This design was run with modified .lib files in place of the original ASAP7 PDK's. Gate delays, capacitances and power were changed (see the excerpt below), so these are not the results of the original ASAP7. The PDK's .lef, .gds and wire RC files are unchanged.

==> config.mk <==
export PLATFORM = asap7
export DESIGN_NAME = breath_controller
export DESIGN_NICKNAME = d
export VERILOG_FILES = /design/src/rtl/breath_controller.sv
export SDC_FILE = /design/constraint.sdc
export NUM_CORES = 1
export LEC_CHECK = 0
export ABC_CLOCK_PERIOD_IN_PS = 225
export BC_NLDM_LIB_FILES = /design/modified/asap7sc7p5t_AO_RVT_FF_nldm_211120.lib /design/modified/asap7sc7p5t_INVBUF_RVT_FF_nldm_220122.lib /design/modified/asap7sc7p5t_OA_RVT_FF_nldm_211120.lib /design/modified/asap7sc7p5t_SIMPLE_RVT_FF_nldm_211120.lib /design/modified/asap7sc7p5t_SEQ_RVT_FF_nldm_220123.lib
export BUFFER_PORTS_ARGS = -buffer_cell BUFx2_ASAP7_75t_R
export CAP_MARGIN = 20
export CORE_AREA = 1 1 12 6.8
export CORNER = BC
export DETAILED_ROUTE_END_ITERATION = 7
export DIE_AREA = 0 0 13 7.8
export HOLD_SLACK_MARGIN = 2.0
export PLACE_DENSITY = 0.69
export SETUP_SLACK_MARGIN = 15.0
export SLEW_MARGIN = 15
export SYNTH_ARGS = -nofsm -noshare
export SYNTH_HDL_FRONTEND = slang
export SYNTH_SLANG_ARGS = --single-unit
==> constraint.sdc <==
# times in ps, capacitances in fF
create_clock -name clk -period 225 [get_ports clk]
set_input_delay 33.75 -clock clk [delete_from_list [all_inputs] [get_ports clk]]
set_output_delay 33.75 -clock clk [all_outputs]
set_load 1 [all_outputs]
==> src/rtl/breath_controller.sv <==
// LED breathing/animation brightness controller with registered color select.
// Optional: define BREATH_GAMMA_EN for a squared (gamma) brightness output stage.
module breath_controller #(
  parameter int          BRT_W   = 5,
  parameter int          DIV_MAX = 1023,
  parameter logic [23:0] COLOR0  = 24'h7F1FFF,
  parameter logic [23:0] COLOR1  = 24'h00FFFF,
  parameter logic [23:0] COLOR2  = 24'hFFFF00,
  parameter logic [23:0] COLOR3  = 24'hFF00FF
) (
  input  logic             clk,
  input  logic             rst_n,
  input  logic             tick,
  input  logic [1:0]       sw,
  input  logic [1:0]       mode,
  input  logic             hold,
  output logic [23:0]      color,
  output logic [BRT_W-1:0] brightness,
  output logic             peak,
  output logic             trough
);

  typedef enum logic {PH_UP = 1'b0, PH_DOWN = 1'b1} phase_e;
  typedef enum logic [1:0] {
    M_BREATHE = 2'b00,
    M_SAW     = 2'b01,
    M_STEADY  = 2'b10,
    M_BLINK   = 2'b11
  } mode_e;

  localparam logic [BRT_W-1:0] MAX     = {BRT_W{1'b1}};
  localparam logic [BRT_W-1:0] ONE     = BRT_W'(1);
  localparam logic [15:0]      DIV_END = 16'(DIV_MAX);

  logic [23:0]      color_q, color_d;
  logic [15:0]      div_q, div_d;
  logic [BRT_W-1:0] br_q, br_d;
  phase_e           phase_q, phase_d;
  mode_e            mode_q, mode_d;
  logic             peak_q, peak_d;
  logic             trough_q, trough_d;
  logic             step;
  logic             mode_chg;

  assign step     = tick & ~hold & (div_q == DIV_END);
  assign mode_chg = (mode != mode_q);

  always_comb begin
    case (sw)
      2'd0:    color_d = COLOR0;
      2'd1:    color_d = COLOR1;
      2'd2:    color_d = COLOR2;
      default: color_d = COLOR3;
    endcase
  end

  // A mode change restarts the animation and swallows any step landing on the same clk.
  always_comb begin
    div_d    = div_q;
    br_d     = br_q;
    phase_d  = phase_q;
    mode_d   = mode_q;
    peak_d   = 1'b0;
    trough_d = 1'b0;
    if (mode_chg) begin
      div_d   = '0;
      br_d    = '0;
      phase_d = PH_UP;
      mode_d  = mode_e'(mode);
    end else begin
      if (tick && !hold) begin
        div_d = (div_q == DIV_END) ? 16'd0 : div_q + 16'd1;
      end
      case (mode_q)
        M_BREATHE: begin
          if (step) begin
            if (phase_q == PH_UP) begin
              if (br_q == MAX) begin
                br_d    = MAX - ONE;
                phase_d = PH_DOWN;
              end else begin
                br_d = br_q + ONE;
              end
            end else begin
              if (br_q == '0) begin
                br_d    = ONE;
                phase_d = PH_UP;
              end else begin
                br_d = br_q - ONE;
              end
            end
            peak_d   = (br_d == MAX);
            trough_d = (br_d == '0);
          end
        end
        M_SAW: begin
          if (step) begin
            br_d    = (br_q == MAX) ? '0 : br_q + ONE;
            phase_d = PH_UP;
            peak_d  = (br_d == MAX);
          end
        end
        M_STEADY: begin
          br_d = MAX;
        end
        M_BLINK: begin
          if (step) begin
            br_d   = (br_q == '0) ? MAX : '0;
            peak_d = (br_d == MAX);
          end
        end
      endcase
    end
  end

  always_ff @(posedge clk) begin
    if (!rst_n) begin
      color_q  <= COLOR0;
      div_q    <= '0;
      br_q     <= '0;
      phase_q  <= PH_UP;
      mode_q   <= M_BREATHE;
      peak_q   <= 1'b0;
      trough_q <= 1'b0;
    end else begin
      color_q  <= color_d;
      div_q    <= div_d;
      br_q     <= br_d;
      phase_q  <= phase_d;
      mode_q   <= mode_d;
      peak_q   <= peak_d;
      trough_q <= trough_d;
    end
  end

  assign color = color_q;

`ifdef BREATH_GAMMA_EN
  logic [2*BRT_W-1:0] sq;
  logic [BRT_W-1:0]   gamma_q;
  logic               peak_dly_q;
  logic               trough_dly_q;

  assign sq = {{BRT_W{1'b0}}, br_q} * {{BRT_W{1'b0}}, br_q};

  // Pulses ride one extra stage so they line up with the squared brightness.
  always_ff @(posedge clk) begin
    if (!rst_n) begin
      gamma_q      <= '0;
      peak_dly_q   <= 1'b0;
      trough_dly_q <= 1'b0;
    end else begin
      gamma_q      <= sq[2*BRT_W-1:BRT_W];
      peak_dly_q   <= peak_q;
      trough_dly_q <= trough_q;
    end
  end

  assign brightness = gamma_q;
  assign peak       = peak_dly_q;
  assign trough     = trough_dly_q;
`else
  assign brightness = br_q;
  assign peak       = peak_q;
  assign trough     = trough_q;
`endif

endmodule

==> asap7_excerpts/config.mk <==
# Excerpt of asap7/config.mk
# A value set with ?= is a default, which the design's own settings replace.
export DONT_USE_CELLS          = *x1p*_ASAP7* *xp*_ASAP7*
export DONT_USE_CELLS          += SDF* ICG*
export MIN_ROUTING_LAYER       ?= M2
export MIN_CLK_ROUTING_LAYER   ?= M4
export MAX_ROUTING_LAYER       ?= M7
==> asap7_excerpts/tech.lef <==
# Excerpt of asap7/lef/asap7_tech_1x_201209.lef
LAYER M1
  TYPE ROUTING ;
  DIRECTION VERTICAL ;
  PITCH 0.036 ;
  WIDTH 0.018 ;
END M1
LAYER M2
  TYPE ROUTING ;
  DIRECTION HORIZONTAL ;
  WIDTH 0.018 ;
  PITCH 0.045 0.036 ;
END M2
LAYER M3
  TYPE ROUTING ;
  DIRECTION VERTICAL ;
  PITCH 0.036 ;
  WIDTH 0.018 ;
END M3
LAYER M4
  TYPE ROUTING ;
  DIRECTION HORIZONTAL ;
  PITCH 0.048 ;
  WIDTH 0.024 ;
END M4
LAYER M5
  TYPE ROUTING ;
  DIRECTION VERTICAL ;
  PITCH 0.048 ;
  WIDTH 0.024 ;
END M5
LAYER M6
  TYPE ROUTING ;
  DIRECTION HORIZONTAL ;
  PITCH 0.064 ;
  WIDTH 0.032 ;
END M6
LAYER M7
  TYPE ROUTING ;
  DIRECTION VERTICAL ;
  PITCH 0.064 ;
  WIDTH 0.032 ;
  TYPE ROUTING ;
  DIRECTION VERTICAL ;
END M7
# Excerpt of asap7/lef/asap7sc7p5t_28_R_1x_220121a.lef
SITE asap7sc7p5t
  CLASS CORE ;
  SIZE 0.054 BY 0.270 ;
END asap7sc7p5t
==> asap7_excerpts/setRC.tcl <==
# Excerpt of asap7/setRC.tcl
# Resistance in kohm and capacitance in fF, per um of wire. Final timing uses extracted values instead.
set_layer_rc -layer M2 -resistance 4.62311E-02 -capacitance 1.84542E-01
set_layer_rc -layer M3 -resistance 3.63251E-02 -capacitance 1.53955E-01
set_layer_rc -layer M4 -resistance 2.03083E-02 -capacitance 1.89434E-01
set_layer_rc -layer M5 -resistance 1.93005E-02 -capacitance 1.71593E-01
set_layer_rc -layer M6 -resistance 1.18619E-02 -capacitance 1.76146E-01
set_layer_rc -layer M7 -resistance 1.25311E-02 -capacitance 1.47030E-01
set_wire_rc -signal -resistance 3.23151E-02 -capacitance 1.73323E-01
set_wire_rc -clock -resistance 5.13971E-02 -capacitance 1.44549E-01
==> asap7_excerpts/modified/cells.lib <==
/* Modified .lib (not the original ASAP7 values) */
/* Excerpt of the modified library that the flow read. Cells: for some kinds of gate, the type with
   the most instances after synthesis (run 1). It also covers part of the worst setup path after
   synthesis (run 1). Some of that path's arcs have their delay table, with only the index points
   near the path's slews and loads. Further tables are examples, with their first few index points
   only. Units and nominal conditions, the same in each file, are given once. Other cells,
   attributes and tables are omitted. */
/* /design/modified/asap7sc7p5t_AO_RVT_FF_nldm_211120.lib (modified) */
library (asap7sc7p5t_AO_RVT_FF_nldm_211120) {
  delay_model : table_lookup;
  capacitive_load_unit (1,ff);
  leakage_power_unit : "1pW";
  time_unit : "1ps";
  voltage_unit : "1V";
  nom_voltage : 0.77;
  lu_table_template (delay_template_7x7_x1) {
    variable_1 : input_net_transition;
    variable_2 : total_output_net_capacitance;
  }
  cell (AO21x1_ASAP7_75t_R) {
    area : 0.08748;
    leakage_power () {
      value : 54.13;
    }
    pin (Y) {
      direction : output;
      function : "(A1 * A2) + (B)";
      timing () {
        related_pin : "A1";
        timing_sense : positive_unate;
        timing_type : combinational;
        cell_rise (delay_template_7x7_x1) {
          index_1 ("5, 10");
          index_2 ("0.72, 1.44, 2.88");
          values ( \
            "11.4441, 13.5553, 17.3368", \
            "12.259, 14.3736, 18.1501" \
          );
        }
      }
    }
    pin (A1) {
      direction : input;
      capacitance : 0.79981;
    }
    pin (A2) {
      direction : input;
      capacitance : 0.818083;
    }
    pin (B) {
      direction : input;
      capacitance : 0.818457;
    }
  }
}
/* /design/modified/asap7sc7p5t_INVBUF_RVT_FF_nldm_220122.lib (modified) */
library (asap7sc7p5t_INVBUF_RVT_FF_nldm_211120) {
  lu_table_template (delay_template_7x7_x1) {
    variable_1 : input_net_transition;
    variable_2 : total_output_net_capacitance;
  }
  power_lut_template (power_template_7x7_x1) {
    variable_1 : input_transition_time;
    variable_2 : total_output_net_capacitance;
  }
  cell (BUFx2_ASAP7_75t_R) {
    area : 0.0729;
    leakage_power () {
      value : 79.1505;
    }
    pin (Y) {
      direction : output;
      function : "A";
      timing () {
        related_pin : "A";
        timing_sense : positive_unate;
        timing_type : combinational;
        cell_rise (delay_template_7x7_x1) {
          index_1 ("5, 10, 20");
          index_2 ("1.44, 2.88, 5.76");
          values ( \
            "10.3947, 12.2681, 15.59", \
            "11.6438, 13.5123, 16.8363", \
            "13.8572, 15.7142, 19.0297" \
          );
        }
      }
      internal_power () {
        related_pin : "A";
        rise_power (power_template_7x7_x1) {
          index_1 ("5, 10, 20");
          index_2 ("1.44, 2.88");
          values ( \
            "0.223054, 0.233233", \
            "0.216377, 0.225241", \
            "0.210709, 0.216901" \
          );
        }
      }
    }
    pin (A) {
      direction : input;
      capacitance : 0.709762;
    }
  }
  cell (INVx1_ASAP7_75t_R) {
    area : 0.04374;
    leakage_power () {
      value : 21.5267;
    }
    pin (Y) {
      direction : output;
      function : "!A";
      timing () {
        related_pin : "A";
        timing_sense : negative_unate;
        timing_type : combinational;
        cell_rise (delay_template_7x7_x1) {
          index_1 ("5, 10, 20");
          index_2 ("0.72, 1.44, 2.88");
          values ( \
            "3.80956, 5.2581, 8.09456", \
            "4.89367, 6.49158, 9.31527", \
            "6.42789, 8.5504, 11.895" \
          );
        }
      }
    }
    pin (A) {
      direction : input;
      capacitance : 0.806785;
    }
  }
}
/* /design/modified/asap7sc7p5t_OA_RVT_FF_nldm_211120.lib (modified) */
library (asap7sc7p5t_OA_RVT_FF_nldm_211120) {
  lu_table_template (delay_template_7x7_x1) {
    variable_1 : input_net_transition;
    variable_2 : total_output_net_capacitance;
  }
  cell (OA21x2_ASAP7_75t_R) {
    area : 0.10206;
    leakage_power () {
      value : 98.2662;
    }
    pin (Y) {
      direction : output;
      function : "(A1 * B) + (A2 * B)";
      timing () {
        related_pin : "A1";
        timing_sense : positive_unate;
        timing_type : combinational;
        cell_rise (delay_template_7x7_x1) {
          index_1 ("5, 10, 20");
          index_2 ("1.44, 2.88, 5.76");
          values ( \
            "12.6241, 14.6666, 18.1654", \
            "13.8037, 15.8467, 19.3427", \
            "16.0653, 18.0873, 21.5762" \
          );
        }
      }
    }
    pin (A1) {
      direction : input;
      capacitance : 0.797681;
    }
    pin (A2) {
      direction : input;
      capacitance : 0.836552;
    }
    pin (B) {
      direction : input;
      capacitance : 0.820854;
    }
  }
}
/* /design/modified/asap7sc7p5t_SIMPLE_RVT_FF_nldm_211120.lib (modified) */
library (asap7sc7p5t_SIMPLE_RVT_FF_nldm_250407) {
  lu_table_template (delay_template_7x7) {
    variable_1 : input_net_transition;
    variable_2 : total_output_net_capacitance;
  }
  power_lut_template (power_template_7x7) {
    variable_1 : input_transition_time;
    variable_2 : total_output_net_capacitance;
  }
  cell (AND2x4_ASAP7_75t_R) {
    area : 0.1458;
    pin (Y) {
      direction : output;
      function : "(A * B)";
      timing () {
        related_pin : "B";
        timing_sense : positive_unate;
        timing_type : combinational;
        cell_rise (delay_template_7x7) {
          index_1 ("5, 10");
          index_2 ("2.88, 5.76, 11.52");
          values ( \
            "10.8179, 12.7398, 16.0629", \
            "11.9399, 13.8588, 17.1818" \
          );
        }
      }
    }
    pin (A) {
      direction : input;
      capacitance : 1.16214;
    }
    pin (B) {
      direction : input;
      capacitance : 1.11992;
    }
  }
  cell (AND3x1_ASAP7_75t_R) {
    area : 0.08748;
    cell_leakage_power : 56.7444;
    leakage_power () {
      value : 56.7444;
    }
    pin (Y) {
      direction : output;
      function : "(A * B * C)";
    }
    pin (A) {
      direction : input;
      capacitance : 0.672922;
    }
    pin (B) {
      direction : input;
      capacitance : 0.63082;
    }
    pin (C) {
      direction : input;
      capacitance : 0.66478;
    }
  }
  cell (NAND2x1_ASAP7_75t_R) {
    area : 0.08748;
    cell_leakage_power : 66.4507;
    leakage_power () {
      value : 66.4507;
    }
    pin (Y) {
      direction : output;
      function : "(!A) + (!B)";
      timing () {
        related_pin : "A";
        timing_sense : negative_unate;
        timing_type : combinational;
        cell_rise (delay_template_7x7) {
          index_1 ("5, 10");
          index_2 ("0.72, 1.44");
          values ( \
            "7.59984, 9.56206", \
            "9.2061, 11.18" \
          );
        }
      }
      internal_power () {
        related_pin : "B";
        rise_power (power_template_7x7) {
          index_1 ("5, 10, 20");
          index_2 ("0.72, 1.44, 2.88");
          values ( \
            "0.212373, 0.232193, 0.250327", \
            "0.193697, 0.210893, 0.230893", \
            "0.187094, 0.197381, 0.211182" \
          );
        }
      }
    }
    pin (A) {
      direction : input;
      capacitance : 1.42425;
    }
    pin (B) {
      direction : input;
      capacitance : 1.42633;
    }
  }
  cell (NOR2x1_ASAP7_75t_R) {
    area : 0.08748;
    cell_leakage_power : 32.111;
    leakage_power () {
      value : 32.111;
    }
    pin (Y) {
      direction : output;
      function : "(!A * !B)";
      timing () {
        related_pin : "A";
        timing_sense : negative_unate;
        timing_type : combinational;
        cell_rise (delay_template_7x7) {
          index_1 ("5, 10, 20");
          index_2 ("0.72, 1.44, 2.88");
          values ( \
            "7.75681, 9.91643, 14.1404", \
            "9.1501, 11.3786, 15.6237", \
            "10.9451, 13.6021, 18.3191" \
          );
        }
      }
    }
    pin (A) {
      direction : input;
      capacitance : 1.34001;
    }
    pin (B) {
      direction : input;
      capacitance : 1.35815;
    }
  }
  cell (OR2x2_ASAP7_75t_R) {
    area : 0.08748;
    pin (Y) {
      direction : output;
      function : "(A) + (B)";
      timing () {
        related_pin : "B";
        timing_sense : positive_unate;
        timing_type : combinational;
        cell_fall (delay_template_7x7) {
          index_1 ("20, 40");
          index_2 ("1.44, 2.88");
          values ( \
            "20.5375, 22.951", \
            "25.1022, 27.6038" \
          );
        }
      }
    }
    pin (A) {
      direction : input;
      capacitance : 0.648754;
    }
    pin (B) {
      direction : input;
      capacitance : 0.646407;
    }
  }
  cell (OR3x1_ASAP7_75t_R) {
    area : 0.08748;
    cell_leakage_power : 58.2454;
    leakage_power () {
      value : 58.2454;
    }
    pin (Y) {
      direction : output;
      function : "(A) + (B) + (C)";
    }
    pin (A) {
      direction : input;
      capacitance : 0.738675;
    }
    pin (B) {
      direction : input;
      capacitance : 0.692901;
    }
    pin (C) {
      direction : input;
      capacitance : 0.730283;
    }
  }
  cell (OR4x2_ASAP7_75t_R) {
    area : 0.11664;
    pin (Y) {
      direction : output;
      function : "(A) + (B) + (C) + (D)";
      timing () {
        related_pin : "C";
        timing_sense : positive_unate;
        timing_type : combinational;
        cell_fall (delay_template_7x7) {
          index_1 ("10, 20, 40");
          index_2 ("5.76, 11.52");
          values ( \
            "40.158, 48.6626", \
            "41.8688, 50.3758", \
            "45.227, 53.7308" \
          );
        }
      }
    }
    pin (A) {
      direction : input;
      capacitance : 0.742357;
    }
    pin (B) {
      direction : input;
      capacitance : 0.693786;
    }
    pin (C) {
      direction : input;
      capacitance : 0.691202;
    }
    pin (D) {
      direction : input;
      capacitance : 0.711578;
    }
  }
  cell (OR5x1_ASAP7_75t_R) {
    area : 0.11664;
    pin (Y) {
      direction : output;
      function : "(A) + (B) + (C) + (D) + (E)";
      timing () {
        related_pin : "E";
        timing_sense : positive_unate;
        timing_type : combinational;
        cell_fall (delay_template_7x7) {
          index_1 ("5, 10, 20, 40, 80");
          index_2 ("1.44, 2.88, 5.76");
          values ( \
            "34.3366, 39.4367, 47.8525", \
            "35.156, 40.2669, 48.6764", \
            "36.5983, 41.7021, 50.099", \
            "38.9669, 44.0759, 52.5042", \
            "42.0455, 47.3078, 55.8561" \
          );
        }
      }
    }
    pin (A) {
      direction : input;
      capacitance : 0.641094;
    }
    pin (B) {
      direction : input;
      capacitance : 0.5904;
    }
    pin (C) {
      direction : input;
      capacitance : 0.588136;
    }
    pin (D) {
      direction : input;
      capacitance : 0.588594;
    }
    pin (E) {
      direction : input;
      capacitance : 0.634663;
    }
  }
  cell (XOR2x2_ASAP7_75t_R) {
    area : 0.16038;
    cell_leakage_power : 154.566;
    leakage_power () {
      value : 154.566;
    }
    pin (Y) {
      direction : output;
      function : "(A * !B) + (!A * B)";
      timing () {
        related_pin : "B";
        timing_sense : non_unate;
        timing_type : combinational;
        cell_rise (delay_template_7x7) {
          index_1 ("5, 10");
          index_2 ("1.44, 2.88");
          values ( \
            "15.9167, 17.6709", \
            "17.0127, 18.7719" \
          );
        }
      }
    }
    pin (A) {
      direction : input;
      capacitance : 1.33441;
    }
    pin (B) {
      direction : input;
      capacitance : 1.44953;
    }
  }
}
/* /design/modified/asap7sc7p5t_SEQ_RVT_FF_nldm_220123.lib (modified) */
library (asap7sc7p5t_SEQ_RVT_FF_nldm_220123) {
  lu_table_template (delay_template_7x7) {
    variable_1 : input_net_transition;
    variable_2 : total_output_net_capacitance;
  }
  power_lut_template (passive_power_template_7x1) {
    variable_1 : input_transition_time;
  }
  cell (DFFHQNx1_ASAP7_75t_R) {
    area : 0.2916;
    leakage_power () {
      value : 179.331;
    }
    pin (QN) {
      direction : output;
      function : "IQN";
      timing () {
        related_pin : "CLK";
        timing_sense : non_unate;
        timing_type : rising_edge;
        cell_fall (delay_template_7x7) {
          index_1 ("5, 10");
          index_2 ("2.88, 5.76");
          values ( \
            "28.6802, 34.7936", \
            "29.7355, 35.8483" \
          );
        }
      }
    }
    pin (CLK) {
      direction : input;
      capacitance : 0.662953;
      internal_power () {
        when : "(!D * !QN)";
        fall_power (passive_power_template_7x1) {
          index_1 ("5, 10, 20");
          values ( \
            "0.635046, 0.62992, 0.625358" \
          );
        }
      }
    }
    pin (D) {
      direction : input;
      capacitance : 0.789114;
    }
    ff (IQN,IQNN) {
      clocked_on : "CLK";
      next_state : "!D";
    }
  }
}
The following results are with the modified .lib, not the original.
# Word level (Yosys, flattened, before mapping)
# Index checks and enable logic that the tools add are counted.
[word_totals] output_inout_bits=31 wordCells=65 reg_bits=50
[op_classes] n_eq_ne=14 n_bitwise=6 reduce_logical=11 muxes=24 addsub=3
[op_table] op="$pmux 24 s3" n=1
[op_table] op="$mux 5" n=11
[op_table] op="$eq 5x5->1 const B" n=4
[op_table] op="$pmux 5 s4" n=1
[op_table] op="$add 16x1->16 const B" n=1
[op_table] op="$eq 16x10->1 const B" n=1
[op_table] op="$mux 16" n=1
[op_table] op="$logic_not 5->1" n=2
[op_table] op="$mux 1" n=8
[op_table] op="$eq 2x2->1 const B" n=3
[op_table] op="$ne 2x2->1 const B" n=3
[op_table] op="$reduce_and 3->1" n=2
[op_table] op="$add 5x1->5 const B" n=1
[op_table] op="$sub 5x1->5 const B" n=1
[op_table] op="$eq 2x1->1 const B" n=2
[op_table] op="$logic_not 2->1" n=2
[op_table] op="$not 1->1" n=4
[op_table] op="$reduce_or 4->1" n=1
[op_table] op="$pmux 1 s3" n=1
[op_table] op="$and 1x1->1" n=2
[op_table] op="$ne 2x2->1" n=1
[op_table] op="$pmux 1 s2" n=1
[op_table] op="$reduce_bool 2->1" n=1
[op_table] op="$reduce_or 2->1" n=1
[op_table] op="other kinds (2)" n=2

# Logic depth before layout (Yosys ltp)
# Gate-level depths: netlist (run 1).
[logic_depth] ltp_word=9 depth_mapped=8 ltp_nobuf=7

# Least setup slack after synthesis (run 1)
# OpenSTA, ideal clock, no wires.
[synth_timing] path_kind="flip-flop to flip-flop" start="reg div_q[1]" end="reg div_q[15]" setup_time_ps=10.2 synth_period_minus_slack_ps=237.0 path_stages_with_launch=8 slack_ps=-12.0 n_path_buf=0 arrival_ps=226.8 cell_sequence="DFFHQNx1 > OR2x2 > OR5x1 > OR4x2 > OR5x1 > OR2x2 > XOR2x2 > AND2x4"
[synth_between] elab_chain_len=2 word_cells_on_any_way=3
[synth_rtl] element="start, declared" line_no="36" rtl="logic [15:0] div_q, div_d;"
[synth_rtl] element="start signal, assigned" line_no="127" rtl="div_q <= div_d;"
[synth_rtl] element="$add 16x1->16 / $eq 16x10->1 (equally long branches)" line_no="72" rtl="div_d = (div_q == DIV_END) ? 16'd0 : div_q + 16'd1;"
[synth_rtl] element="$mux 16 (*)" line_no="72"
# Mark *: on every way between the ends. The rest lies on a longest branch, timed or not.
# A chain may end at the register's enable or synchronous reset.

# Worst setup path in the final report (run 1)
[layout_timing] start="reg div_q[0]" end="reg div_q[15]"
# The elaborated chain is that of the path after synthesis.

# Cells and area after synthesis (run 1), for the excerpt's cell types
[synth_cell_usage] cell="DFFHQNx1" n=31 area_um2=9.040
[synth_cell_usage] cell="BUFx2" n=31 area_um2=2.260
[synth_cell_usage] cell="INVx1" n=21 area_um2=0.919
[synth_cell_usage] cell="NAND2x1" n=20 area_um2=1.750
[synth_cell_usage] cell="AND3x1" n=19 area_um2=1.662
[synth_cell_usage] cell="OR3x1" n=16 area_um2=1.400
[synth_cell_usage] cell="OA21x2" n=10 area_um2=1.021
[synth_cell_usage] cell="AO21x1" n=8 area_um2=0.700
[synth_cell_usage] cell="XOR2x2" n=7 area_um2=1.123
[synth_cell_usage] cell="OR2x2" n=7 area_um2=0.612
[synth_cell_usage] cell="OR5x1" n=3 area_um2=0.350
[synth_cell_usage] cell="NOR2x1" n=3 area_um2=0.262
[synth_cell_usage] cell="AND2x4" n=1 area_um2=0.146
[synth_cell_usage] cell="OR4x2" n=1 area_um2=0.117
[synth_cell_usage] cell="other types (10)" n=47 area_um2=5.190
[synth_cell_usage] cell="all cells" n=225 area_um2=26.550

# Cell delays on the worst setup path before layout (run 1)
# OpenSTA, ideal clock, no wires.
[synth_path_start] path_kind="flip-flop to flip-flop" launch_clk_at_ps=0.0
[synth_arcs] cell="DFFHQNx1" arc="CLK->QN" edges="rise->fall" in_slew_ps=0.0 output_load_fF=4.30 cell_delay_ps=30.6
[synth_arcs] cell="OR2x2" arc="B->Y" edges="fall->fall" in_slew_ps=21.7 output_load_fF=0.63 cell_delay_ps=19.6
[synth_arcs] cell="OR5x1" arc="E->Y" edges="fall->fall" in_slew_ps=6.2 output_load_fF=4.11 cell_delay_ps=43.2
[synth_arcs] cell="OR4x2" arc="C->Y" edges="fall->fall" in_slew_ps=28.2 output_load_fF=6.17 cell_delay_ps=43.8
[synth_arcs] cell="OR5x1" arc="E->Y" edges="fall->fall" in_slew_ps=24.1 output_load_fF=2.69 cell_delay_ps=41.5
[synth_arcs] cell="OR2x2" arc="B->Y" edges="fall->fall" in_slew_ps=21.5 output_load_fF=2.08 cell_delay_ps=21.9
[synth_arcs] cell="XOR2x2" arc="B->Y" edges="fall->rise" in_slew_ps=9.7 output_load_fF=1.12 cell_delay_ps=16.6
[synth_arcs] cell="AND2x4" arc="B->Y" edges="rise->rise" in_slew_ps=5.4 output_load_fF=0.79 cell_delay_ps=9.5
[synth_capture] arrival_ps=226.8 required_time_ps=214.8 slack_ps=-12.0

The following results are with the modified .lib, not the original.
==> results.toml, run 1 <==
[outcome]
outcome = "finished, final reports clean"

[worst_setup_path]
worstSetupPathType = "reg -> reg"
crit_arrival_ps = 234
critPathCaptureType = "flip-flop"
cp-start-kind = "flip-flop"
worstPathCellList = "OR2x2 > OR5x1 > OR4x2 > OR5x1 > OR2x2 > XOR2x2 > AND2x4"
cpPeakStageDelay_ps = 35
required_ps = 254
path_max_fanout = 3
slowest_stage = "OR5x1"

[detailed_routing]
drt-total-wl_um = 500
vias = 1957
drt_iter0_drc = 55
antenna_left = 0
firstDrtPassIters = 4
drc = 0
avgRoutedWirePerCell_um = 1.71
vias_per_cell = 6.70

[layout]
layout-area-overhead-vs-synth_pct = 12.6
n_antenna_cell = 0
nFillCells = 323
final_common_cell = "BUFx2"
drive_gt1_frac = 0.400
finalNonFillerCells = 292
fin_nets = 257
final_core_util = 0.481
final_cell_mix = "BUFx2, DFFHQNx1, INVx1"
multi_input_area_um2 = 14.3
seq_area_um2 = 9.04

[global_route]
gr-max-usage-layer = "M2"
grtUsageTotal = 0.0640
grt-ovfl-total = 0
grt_pass1_wl_um = 812
grtUsagem2 = 0.173
grt_pass1_vias = 1734
gr-usage-m3 = 0.0897
grt_max_degree = 16
grt_use_m4 = 0.0364

[cts]
cts_hold_buf = 0
path_clk_slew_ps = 14
cts.root.buffer_cell = "BUFx4"
cts_made_buffers = 5
cts_sinks = 31
cts_setup_buffers = 0
ctsResizeCount = 0
cts_tree = "done"
htreeDepth = 2
clock_latency_ps = 34
clockBufferDepth = 2

[synthesis]
yosysSeqAreaShare = 0.340
yosys_warnings = 1
synth-seq-cells = 31
syn-instance-count = 225
synth_cell_types = 24
avgSynthCellArea_um2 = 0.118
syn_nets = 233
syn_area_um2 = 26.6

[floorplanning]
dieArea_um2 = 101
die_y_um = 7.80
top_level_ports = 39
coreArea_um2 = 62.2
initial_core_util = 0.427
fp.dieW_um = 13
rows = 21

[min_path]
min_path_type = "in -> reg"

[sta]
setup_ws_ps = 19.4
hold_viol_final = 0
skew_ps = 1.89
period_needed_ps = 206
slew_headroom = 0.820
rsz0062_at_grt = "false"
max_freq_mhz = 4860
slew_viol_final = 0
worst_pin_slew_ps = 57.5
setup_viol = 0
period_share = 0.914

[power_and_ir_drop]
p_leak_uw = 0.0194
max-vdd-ir-drop_mv = 6.56
power_uw = 392
p_per_area_mw_per_mm2 = 13100

[placed_design]
place_congestion = 0.547
io_buffers = 38
dpl.hpwl_um = 400
dp_slack_ps = 16.0
dpl.cell_count = 284

[run]
drv_cap = 0
-- state kept, by name, indices dropped and copies added, names as in the netlist --
| name | count |
|---|---|
| div_q | 16 |
| brightness | 5 |
| color | 5 |
| peak | 1 |
| mode_q | 2 |
| phase_q | 1 |
| trough | 1 |
-- cells in the mapped netlist, drive strengths merged --
cell type	n	share of area
OA211	6	0.026
OR2	7	0.023
NAND3	2	0.012
OR5	3	0.013
NOR2	3	0.0099
AND4	8	0.031
AO22	1	0.0049
AO21	8	0.026
OR4	8	0.031
XOR2	7	0.042
OA21	10	0.038
AND3	19	0.063
DFFHQN	31	0.34
OR3	16	0.053
OAI22	1	0.0055
NAND2	20	0.066
BUF	31	0.085
XNOR2	2	0.012
INV	21	0.035
OAI21	8	0.035
AND2	11	0.038
AO32	2	0.0088
-- stage by stage --
stage          TNS [ps]  instance area (µm²)  hold slack, ps
3_5_place_dp          0                 29.2            34.5
4_1_cts               0                 29.9            6.97
6_report              0                 29.9            7.40
5_1_grt               0                 29.9            6.39
3_3_place_gp          0                 29.2            33.9
2_1_floorplan     -3.44                 26.6            32.4
-- cell families after synthesis --
group / count (synthesis) / share of synthesized area
AO/OA/AOI/OAI: 36 / 0.146
XOR/XNOR: 9 / 0.0544
buffers and inverters: 52 / 0.120
flip-flops: 31 / 0.340
AND/OR/NAND/NOR: 97 / 0.340
-- metal layers --
metal  part of all wire  wire [µm]
M2                 0.44        221
M3                 0.37        183
M4                 0.14         71
M5                0.048         24
M6                    0          0
M7                    0          0
-- power by group --
group	internal, µW	switching (µW)	leakage [µW]	total, µW
clock network	65.8	86.7	0.000458	153
logic	23.0	27.4	0.0130	50.4
registers	184	5.53	0.00594	189
total	272	120	0.0194	392
-- final cells by class --
class | count | area share
Clock inverter | 1 | 0.00244
Multi-Input combinational cell | 142 | 0.480
Clock buffer | 7 | 0.0220
Inverter | 21 | 0.0307
Timing Repair Buffer | 48 | 0.122
Tap cell | 42 | 0.0410
Sequential cell | 31 | 0.302
-- final timing paths --
check,start,end,slack (ps),cells after the start
worst min register to register,div_q[0],div_q[0],35,2
worst max-delay path,div_q[0],div_q[15],19,7
worst min-delay path,sw[0],color[12],7,2
worst max register to register,div_q[0],div_q[15],19,7
-- critical path, delay by kind of cell (launching register included) --
family,cells,cell delay [ps]
xor+xnor,1,16
flops,1,31
simple gates,6,151
No activity file was read; power rests on OpenSTA's default activity.
==> run 2: changes to the inputs <==
--- a/config.mk
+++ b/config.mk
@@ -9,12 +9,12 @@
 export BC_NLDM_LIB_FILES = /design/modified/asap7sc7p5t_AO_RVT_FF_nldm_211120.lib /design/modified/asap7sc7p5t_INVBUF_RVT_FF_nldm_220122.lib /design/modified/asap7sc7p5t_OA_RVT_FF_nldm_211120.lib /design/modified/asap7sc7p5t_SIMPLE_RVT_FF_nldm_211120.lib /design/modified/asap7sc7p5t_SEQ_RVT_FF_nldm_220123.lib
 export BUFFER_PORTS_ARGS = -buffer_cell BUFx2_ASAP7_75t_R
 export CAP_MARGIN = 20
-export CORE_AREA = 1 1 12 6.8
+export CORE_AREA = 1 1 11.5 6.5
 export CORNER = BC
 export DETAILED_ROUTE_END_ITERATION = 7
-export DIE_AREA = 0 0 13 7.8
+export DIE_AREA = 0 0 12.5 7.5
 export HOLD_SLACK_MARGIN = 2.0
-export PLACE_DENSITY = 0.69
+export PLACE_DENSITY = 0.75
 export SETUP_SLACK_MARGIN = 15.0
 export SLEW_MARGIN = 15
 export SYNTH_ARGS = -nofsm -noshare
==> constraint.sdc (replaced) <==
# times in ps, capacitances in fF
create_clock -name clk -period 225 [get_ports clk]
set_input_delay 56.25 -clock clk [delete_from_list [all_inputs] [get_ports clk]]
set_output_delay 56.25 -clock clk [all_outputs]
set_load 1 [all_outputs]
The following results are with the modified .lib, not the original.
==> results.toml, run 2 (same netlist as run 1, synthesis figures left out) <==
[outcome]
outcome = "finished, final reports clean"

[floorplanning]
die_y_um = 7.50
fp.dieW_um = 12.5
top_level_ports = 39
coreArea_um2 = 56.3
initial_core_util = 0.472
rows = 20
dieArea_um2 = 93.8

[min_path]
min_from = "sw[0]"
min_path_type = "in -> reg"
hold_depth = 2
holdPathEnd = "color[12]"

[detailed_routing]
dr_wl_m4_um = 96
vias_per_cell = 6.85
wl_m2_um = 214
antenna_left = 0
drt_iter0_drc = 57
dr_wl_m3_um = 175
vias = 2020
avgRoutedWirePerCell_um = 1.68
drt-total-wl_um = 495
drc = 0
firstDrtPassIters = 4

[placed_design]
io_buffers = 38
dpl.hpwl_um = 390
place_congestion = 0.557
dpl.cell_count = 285

[layout]
finalNonFillerCells = 295
largest_register_ffs = 16
layout-area-overhead-vs-synth_pct = 13.8
nFillCells = 294
final_cell_mix = "BUFx2, DFFHQNx1, INVx1, NAND2x1, AND3x1"
largest-register = "div_q"
fin_nets = 262
final_common_cell = "BUFx2"
n_antenna_cell = 0
drive_gt1_frac = 0.416

[cts]
cts_made_buffers = 5
path_clk_slew_ps = 21
cts.root.buffer_cell = "BUFx2"
clockBufferDepth = 2
cts_tree = "done"
cts_sinks = 31
clock_latency_ps = 32
cts_hold_buf = 0
htreeDepth = 2
ctsResizeCount = 0

[worst_setup_path]
required_ps = 253
cp-start-kind = "flip-flop"
path_max_fanout = 4
r2r_slack_ps = 18
worstPathCellList = "OR2x2 > OR5x1 > OR4x2 > OR5x1 > OR2x2 > XOR2x2 > AND2x4"
crit_arrival_ps = 235
worstSetupPathType = "reg -> reg"
cpPeakStageDelay_ps = 41
r2r_cells = 7
rr_startpoint = "div_q[0]"
slowest_stage = "OR5x1"
critPathCaptureType = "flip-flop"
r2r-end = "div_q[15]"

[sta]
max_freq_mhz = 4830
rsz0062_at_grt = "true"
worst_pin_slew_ps = 65.6
setup_viol = 0
hold_viol_final = 0
holdWs_ps = 30.8
period_needed_ps = 207
skew_ps = 2.51
slew_viol_final = 0
period_share = 0.921
slew_headroom = 0.795

[global_route]
grt_pass1_wl_um = 800
grtUsageTotal = 0.0662
grt_max_degree = 14
grt_pass1_vias = 1757
grt-ovfl-total = 0

[run]
drv_cap = 0

[power_and_ir_drop]
p_leak_uw = 0.0200
power_uw = 367
internal_power_uw = 249
max-vdd-ir-drop_mv = 5.31
p_per_area_mw_per_mm2 = 12200
seqPwrFrac = 0.511
switching_share = 0.322
power.share.clock = 0.345
p_sw_uw = 118
power.share.combinational = 0.144
run 2: changes by cell type in the layout (fill, tap and decap cells not counted):
cell   before  now
INVx8       0    1
BUFx4       5    0
INVx1      21   20
BUFx2      40   45
BUFx3      10   15
run 2: metrics by stage:
stage           util  setup slack, ps  setup TNS (ps)  area, µm²
2_1_floorplan      -            -11.5           -11.5       26.7
3_3_place_gp   0.524            -16.1           -72.4       29.5
3_5_place_dp   0.524            -17.3           -80.1       29.5
4_1_cts        0.535             18.8               0       30.1
5_1_grt        0.537             14.6               0       30.2
6_report       0.537             17.8               0       30.2
run 2: layout make-up:
cell class / count / area [µm²] / share of cell area
Multi-Input combinational cell: 142 / 14.3 / 0.474
Sequential cell: 31 / 9.04 / 0.299
Timing Repair Buffer: 53 / 4.08 / 0.135
Tap cell: 40 / 1.17 / 0.0386
Inverter: 21 / 1.02 / 0.0338
Clock buffer: 7 / 0.510 / 0.0169
Clock inverter: 1 / 0.0729 / 0.00241
run 2: timing repair:
item,4_1_cts,5_1_grt
setup endpoints to repair,3,3
pin swaps,1,1
setup buffers,1,1
run 2: per-layer routing:
metal | up-vias | track usage | share of wire
M7 | - | 0 | 0
M5 | 0 | 0.0144 | 0.016
M4 | 19 | 0.0568 | 0.19
M1 | 806 | - | -
M2 | 1017 | 0.175 | 0.43
M3 | 178 | 0.0875 | 0.35
M6 | 0 | 0 | 0
run 2: how the worst max path moves through the flow:
stage	to	slack (ps)	cells after the start	startpoint
floorplan	div_q[15]	-12	7	tick
global placement	div_q[15]	-16	8	tick
detailed placement	div_q[15]	-17	8	tick
CTS	div_q[15]	19	7	div_q[0]
global route	trough	15	7	div_q[0]
finish	div_q[15]	18	7	div_q[0]
run 2: critical path: cells and delay by family (launching register included):
kind,cells,cell delay [ps]
and+or+nand+nor,6,153
DFF,1,33
xor gates and xnor gates,1,16
run 2: power groups by stage:
| stage | Combinational, µW | Clock, µW | Sequential (µW) |
|---|---|---|---|
| 2_1_floorplan | 44.4 | 0 | 191 |
| 3_3_place_gp | 52.5 | 0 | 195 |
| 3_5_place_dp | 52.7 | 0 | 195 |
| 4_1_cts | 52.9 | 130 | 188 |
| 5_1_grt | 55.0 | 136 | 188 |
| 6_report | 52.8 | 127 | 188 |
